`src/rtl/flow_counter_table_pkg.sv`:
```
// Shared dataplane definitions for the flow counter table: key width, FSM
// state encoding and the key-to-index XOR fold.
package flow_counter_table_pkg;

  localparam int FLOW_KEY_W = 96;
  localparam int MAX_IDX_W  = 8;

  typedef enum logic [1:0] {
    ST_IDLE   = 2'd0,
    ST_LOOKUP = 2'd1,
    ST_UPDATE = 2'd2
  } state_t;

  // XOR of consecutive idx_w-bit slices of the key; the final partial slice
  // is zero-extended because the shifted remainder fills with zeros.
  function automatic logic [MAX_IDX_W-1:0] fold_key(
    input logic [FLOW_KEY_W-1:0] key,
    input int                    idx_w
  );
    logic [FLOW_KEY_W-1:0] rem;
    logic [MAX_IDX_W:0]    one_hot;
    logic [MAX_IDX_W-1:0]  mask;
    logic [MAX_IDX_W-1:0]  acc;
    rem     = key;
    one_hot = (MAX_IDX_W+1)'(1) << idx_w;
    mask    = one_hot[MAX_IDX_W-1:0] - MAX_IDX_W'(1);
    acc     = '0;
    for (int s = 0; s < FLOW_KEY_W; s++) begin
      if (s * idx_w < FLOW_KEY_W) begin
        acc = acc ^ (rem[MAX_IDX_W-1:0] & mask);
        rem = rem >> idx_w;
      end
    end
    return acc;
  endfunction

endpackage

```
`src/rtl/flow_counter_table_flow_hash_fold.sv`:
```
// Combinational key-to-index fold used to pick the direct-mapped table entry.
module flow_hash_fold
  import flow_counter_table_pkg::*;
#(
  parameter int IDX_W = 4
) (
  input  logic [FLOW_KEY_W-1:0] key,
  output logic [IDX_W-1:0]      idx
);

  logic [MAX_IDX_W-1:0] fold_full;
  logic                 unused_fold_hi;

  always_comb fold_full = fold_key(key, IDX_W);

  assign idx            = fold_full[IDX_W-1:0];
  assign unused_fold_hi = ^fold_full;

endmodule

```
`src/rtl/flow_counter_table.sv`:
```
// Direct-mapped per-flow packet counter table with a 3-state lookup/update
// pipeline, saturating statistics and a one-cycle CSR read port.
module flow_counter_table
  import flow_counter_table_pkg::*;
#(
  parameter int NUM_ENTRIES = 16,
  parameter int CNT_WIDTH   = 32
) (
  input  logic                           clk,
  input  logic                           rst_n,
  input  logic [FLOW_KEY_W-1:0]          flow_key,
  input  logic                           key_valid,
  output logic                           key_ready,
  input  logic                           clr,
  input  logic                           rd_en,
  input  logic [$clog2(NUM_ENTRIES)-1:0] rd_idx,
  output logic                           rd_done,
  output logic                           rd_entry_valid,
  output logic [FLOW_KEY_W-1:0]          rd_key,
  output logic [CNT_WIDTH-1:0]           rd_count,
  output logic [CNT_WIDTH-1:0]           insert_cnt,
  output logic [CNT_WIDTH-1:0]           collision_cnt,
  output logic [CNT_WIDTH-1:0]           drop_cnt,
  output state_t                         dbg_state
);

  localparam int IDX_W = $clog2(NUM_ENTRIES);

  // Handshake: a key is accepted in any cycle where key_valid && key_ready
  // and clr is low; key_valid while key_ready is low is a counted drop.
  state_t                  state_q, state_d;
  logic                    key_ready_q, key_ready_d;
  logic [FLOW_KEY_W-1:0]   key_q, key_d;
  logic [IDX_W-1:0]        idx_q, idx_d;
  logic                    hit_q, hit_d;
  logic [IDX_W-1:0]        idx_in;

  logic [FLOW_KEY_W-1:0]   tbl_key_q [NUM_ENTRIES];
  logic [FLOW_KEY_W-1:0]   tbl_key_d [NUM_ENTRIES];
  logic [CNT_WIDTH-1:0]    tbl_cnt_q [NUM_ENTRIES];
  logic [CNT_WIDTH-1:0]    tbl_cnt_d [NUM_ENTRIES];
  logic [NUM_ENTRIES-1:0]  tbl_vld_q, tbl_vld_d;

  logic [CNT_WIDTH-1:0]    insert_q, insert_d;
  logic [CNT_WIDTH-1:0]    coll_q, coll_d;
  logic [CNT_WIDTH-1:0]    drop_q, drop_d;

  logic                    rd_done_q, rd_done_d;
  logic                    rd_vld_q, rd_vld_d;
  logic [FLOW_KEY_W-1:0]   rd_key_q, rd_key_d;
  logic [CNT_WIDTH-1:0]    rd_cnt_q, rd_cnt_d;

  function automatic logic [CNT_WIDTH-1:0] sat_inc(input logic [CNT_WIDTH-1:0] v);
    return (&v) ? v : v + CNT_WIDTH'(1);
  endfunction

  flow_hash_fold #(.IDX_W(IDX_W)) u_fold (
    .key (flow_key),
    .idx (idx_in)
  );

  always_comb begin
    state_d   = state_q;
    key_d     = key_q;
    idx_d     = idx_q;
    hit_d     = hit_q;
    tbl_key_d = tbl_key_q;
    tbl_cnt_d = tbl_cnt_q;
    tbl_vld_d = tbl_vld_q;
    insert_d  = insert_q;
    coll_d    = coll_q;
    drop_d    = drop_q;
    rd_done_d = rd_en;
    rd_vld_d  = rd_vld_q;
    rd_key_d  = rd_key_q;
    rd_cnt_d  = rd_cnt_q;

    // Reads sample the registered table, so they see contents before any
    // write landing on the same edge.
    if (rd_en) begin
      rd_vld_d = tbl_vld_q[rd_idx];
      rd_key_d = tbl_key_q[rd_idx];
      rd_cnt_d = tbl_cnt_q[rd_idx];
    end

    if (clr) begin
      state_d   = ST_IDLE;
      hit_d     = 1'b0;
      tbl_vld_d = '0;
      for (int i = 0; i < NUM_ENTRIES; i++) tbl_cnt_d[i] = '0;
      insert_d  = '0;
      coll_d    = '0;
      drop_d    = '0;
    end else begin
      if (key_valid && (state_q != ST_IDLE)) drop_d = sat_inc(drop_q);
      case (state_q)
        ST_IDLE: begin
          if (key_valid) begin
            key_d   = flow_key;
            idx_d   = idx_in;
            state_d = ST_LOOKUP;
          end
        end
        ST_LOOKUP: begin
          hit_d   = tbl_vld_q[idx_q] && (tbl_key_q[idx_q] == key_q);
          state_d = ST_UPDATE;
        end
        ST_UPDATE: begin
          if (hit_q) begin
            tbl_cnt_d[idx_q] = sat_inc(tbl_cnt_q[idx_q]);
          end else if (!tbl_vld_q[idx_q]) begin
            tbl_key_d[idx_q] = key_q;
            tbl_vld_d[idx_q] = 1'b1;
            tbl_cnt_d[idx_q] = CNT_WIDTH'(1);
            insert_d         = sat_inc(insert_q);
          end else begin
            coll_d = sat_inc(coll_q);
          end
          state_d = ST_IDLE;
        end
        default: state_d = ST_IDLE;
      endcase
    end

    key_ready_d = (state_d == ST_IDLE);
  end

  always_ff @(posedge clk or negedge rst_n) begin
    if (!rst_n) begin
      state_q     <= ST_IDLE;
      key_ready_q <= 1'b1;
      key_q       <= '0;
      idx_q       <= '0;
      hit_q       <= 1'b0;
      tbl_key_q   <= '{default: '0};
      tbl_cnt_q   <= '{default: '0};
      tbl_vld_q   <= '0;
      insert_q    <= '0;
      coll_q      <= '0;
      drop_q      <= '0;
      rd_done_q   <= 1'b0;
      rd_vld_q    <= 1'b0;
      rd_key_q    <= '0;
      rd_cnt_q    <= '0;
    end else begin
      state_q     <= state_d;
      key_ready_q <= key_ready_d;
      key_q       <= key_d;
      idx_q       <= idx_d;
      hit_q       <= hit_d;
      tbl_key_q   <= tbl_key_d;
      tbl_cnt_q   <= tbl_cnt_d;
      tbl_vld_q   <= tbl_vld_d;
      insert_q    <= insert_d;
      coll_q      <= coll_d;
      drop_q      <= drop_d;
      rd_done_q   <= rd_done_d;
      rd_vld_q    <= rd_vld_d;
      rd_key_q    <= rd_key_d;
      rd_cnt_q    <= rd_cnt_d;
    end
  end

  assign key_ready      = key_ready_q;
  assign rd_done        = rd_done_q;
  assign rd_entry_valid = rd_vld_q;
  assign rd_key         = rd_key_q;
  assign rd_count       = rd_cnt_q;
  assign insert_cnt     = insert_q;
  assign collision_cnt  = coll_q;
  assign drop_cnt       = drop_q;
  assign dbg_state      = state_q;

endmodule

```
`config.mk`:
```
export PLATFORM = asap7
export DESIGN_NAME = flow_counter_table
export DESIGN_NICKNAME = d
export VERILOG_FILES = /design/src/rtl/flow_counter_table_pkg.sv /design/src/rtl/flow_counter_table_flow_hash_fold.sv /design/src/rtl/flow_counter_table.sv
export SDC_FILE = /design/constraint.sdc
export NUM_CORES = 2
export LEC_CHECK = 0
export BUFFER_PORTS_ARGS = -buffer_cell BUFx2_ASAP7_75t_R
export CAP_MARGIN = 20
export CORE_MARGIN = 1.5
export CORE_UTILIZATION = 57
export CORNER = BC
export DETAILED_ROUTE_END_ITERATION = 10
export PLACE_DENSITY = 0.85
export SKIP_CTS_REPAIR_TIMING = 1
export SLEW_MARGIN = 25
export SYNTH_ARGS = -nofsm -noshare
export SYNTH_HDL_FRONTEND = slang
export SYNTH_HIERARCHICAL = 1
export SYNTH_MINIMUM_KEEP_SIZE = 0
export SYNTH_SLANG_ARGS = --single-unit
```
`constraint.sdc`:
```
# times in ps, capacitances in fF
create_clock -name clk -period 392 [get_ports clk]
set_input_delay 78.4 -clock clk [delete_from_list [all_inputs] [get_ports clk]]
set_output_delay 78.4 -clock clk [all_outputs]
set_load 5 [all_outputs]
```
==> reports/results.ini <==
[pwr]
swShare = 0.404
p_clk_frac = 0.213
power.leakage_nw = 1480
p_per_area_nw_per_um2 = 16900
irDropWorstVdd_v = 0.00784
p_sw_mw = 16.7
p_int_mw = 24.6
pwr-share-comb = 0.492
seq_power_share = 0.294

[route]
wl_per_cell_um = 3.69
drtPass1Iterations = 6
drc_errors = 0
wl_m3_mm = 34.5
m2_length_mm = 16.2
drt-vias-per-instance = 9.30
antenna_left = 0
drt_iter0_drc = 7143
num_vias = 182625
wl_mm = 72.4
dr_wl_m4_mm = 17.5

[timing]
setup_viol = 862
max_freq_ghz = 2.39
tightest_slew_ps = 251
grt_setup_unrepaired = true
slew_headroom = 0.214
maxSlewViolCount = 0
setup_slack_ps = -26.9
fin_crit_sh = 1.07
fin_crit_ps = 419
skew_ps = 13.1
tns_ps = -5866
hold_viol = 0

[die]
die_h_um = 64.8
num_rows = 228
die_w_um = 64.8
core_area_um2 = 3800
io_pins = 334
start_util = 0.573
dieArea_um2 = 4200

[critical_path]
crit_buf_inv = 3
rr_startpoint = idx_q[0]
cp-end-kind = flop
reg2reg_slack_ps = -27
worstPathCellList = BUFx10, BUFx12f, BUFx12f, AND2x2, AO21x1, OA211x2, OR4x1, AO22x1, OR4x1, OR4x1, OR5x1, NOR3x1, AO21x2
criticalPathCategory = flop to flop
reg2reg_depth = 13
slowest_delay_ps = 52
crit_top_cell = OR4x1
cp.required_ps = 480
cp_top_family = simple AND/OR/NAND/NOR gates
start_kind = flop
worstPathMaxFanout = 44
crit_arrival_ps = 507
reg2reg_to = hit_q
slowest_stage = DFFASRHQNx1

[clock_network]
clockBufferDepth = 4
cts.sinks = 2394
cts_made_buffers = 135
clk_pin_slew_ps = 15
clock_latency_ps = 107
root_buffer = BUFx16f
cts_tree = built
htree_levels = 4

[yosys]
synth_top_area_frac = 0.417
yosysUniqueCellTypes = 48
yosysTopAreaCell = DFFASRHQNx1
syn_inst = 16244
syn_area_um2 = 2180
synth_area_leaders = DFFASRHQNx1 (42%), OA211x2 (7.9%), AOI21x1 (7.3%), AO21x1 (6.4%), AND3x1 (6.4%)
synth.avg_cell_area_um2 = 0.134
synthFlopType = DFFASRHQNx1
yosysWarnings = 33
yosysMostFrequentCell = DFFASRHQNx1
ys_top_cells_by_count = DFFASRHQNx1 (2394), BUFx2 (1617), AO21x1 (1600), AND3x1 (1590), NAND2x1 (1489)
synth-async-reset-ratio = 1.00
seq_area_frac_synth = 0.417
ys_ff_latch = 2394

[min_path]
min_path_cells = 2
hp-class = input pin to flop
worstHoldStart = flow_key[92]
whs_endpoint = key_q[92]

[finish]
antenna_cells = 0
utilization = 0.642
syn2layout_area_growth_pct = 12.0
fin_area_um2 = 2440
nets = 18946
layout.cells.non_filler = 19627
drive_gt1_frac = 0.268

[global_route]
grt_max_degree = 87
track_usage = 0.196
grt_pass1_vias = 151990
grt_pass1_wl_mm = 100
gr-total-overflow = 0

[outcome]
status = finished, violations left
violations = negative setup slack

[job]
max_cap_viol_count = 0

[placement]
dp.cells = 19146
place_ws_ps = -18.2
place_hpwl_mm = 48.9
placed_area_um2 = 2340
gp_congestion = 0.663
io_buffers = 333

final cells by class:
cell class,count,area (um^2)
Timing Repair inverter,1,0.0875
Clock buffer,186,66.7
Inverter,1332,58.6
Timing Repair Buffer,1794,188
Tap cell,686,20.0
Fill cell,17797,1360
Multi-Input combinational cell,10789,1090
Tie cell,2394,105
Sequential cell,2394,908
Clock inverter,51,7.73
power groups by stage:
stage / Combinational (mW) / Clock, mW / Sequential [mW]
2_1_floorplan: 15.1 / 0 / 11.8
4_1_cts: 19.2 / 8.70 / 12.1
3_5_place_dp: 19.1 / 0 / 12.3
5_1_grt: 20.5 / 8.97 / 12.2
3_3_place_gp: 19.0 / 0 / 12.2
6_report: 20.3 / 8.80 / 12.1
worst register-to-register path, stage by stage (launching register included):
cell and delay [ps]:
DFFASRHQNx1 52, BUFx10 28, BUFx12f 27, BUFx12f 21, AND2x2 71, AO21x1 16
OA211x2 22, OR4x1 30, AO22x1 22, OR4x1 26, OR4x1 31, OR5x1 32
NOR3x1 11, AO21x2 17
flip-flops by register name, indices dropped and copies added (netlist names), 16 cells and up:
| signal | cells |
|---|---|
| tbl_vld_q | 16 |
| rd_count | 32 |
| tbl_cnt_q | 512 |
| drop_cnt | 32 |
| collision_cnt | 32 |
| key_q | 96 |
| tbl_key_q | 1536 |
| insert_cnt | 32 |
| rd_key | 96 |
metal layers:
metal / part of all wire / vias up / track usage
M1: - / 58693 / -
M2: 0.22 / 96828 / 0.409
M3: 0.48 / 24039 / 0.391
M4: 0.24 / 2813 / 0.104
M5: 0.054 / 219 / 0.0612
M6: 0.0039 / 33 / 0.00170
M7: 0.0023 / - / 0.00390
how the worst max path moves through the flow:
stage          startpoint                end  slack (ps)  depth (start not counted)
2_1_floorplan    idx_q[1]  collision_cnt[28]           7                         14
3_3_place_gp     idx_q[3]              hit_q         -19                         13
3_5_place_dp     idx_q[3]              hit_q         -18                         12
4_1_cts          idx_q[3]              hit_q         -25                         13
5_1_grt          idx_q[0]              hit_q         -31                         12
6_report         idx_q[0]              hit_q         -27                         13
kinds of logic after synthesis:
kind of cell	share of synthesized area
DFF	0.417
and+or+nand+nor	0.210
buffers and inverters	0.0865
AOI/OAI and AO/OA	0.274
xor gates and xnor gates	0.0133
other	0.0000201
metrics by stage:
step	power [mW]	hold WS (ps)
floorplan	27.0	36.9
global placement	31.2	37.9
detailed placement	31.4	38.4
CTS	40.0	-35.2
global route	41.7	0.497
finish	41.2	4.47
cells in the final DEF, fill, tap and decap left out, types with 101 or more instances in the layout:
cell type and n:
AND2x2 722, AND3x1 1575, AO21x1 1599, AOI21x1 1363
BUFx2 481, BUFx24 123, BUFx3 761, BUFx6f 483
DFFASRHQNx1 2394, INVx1 1322, NAND2x1 1467, NOR2x1 433
OA211x2 1478, OA21x2 383, OAI21x1 126, OAI22x1 314
OR2x2 153, OR3x1 535, OR4x1 138, TIEHIx1 2394
XNOR2x2 101
(Power assumes the default switching activity.)
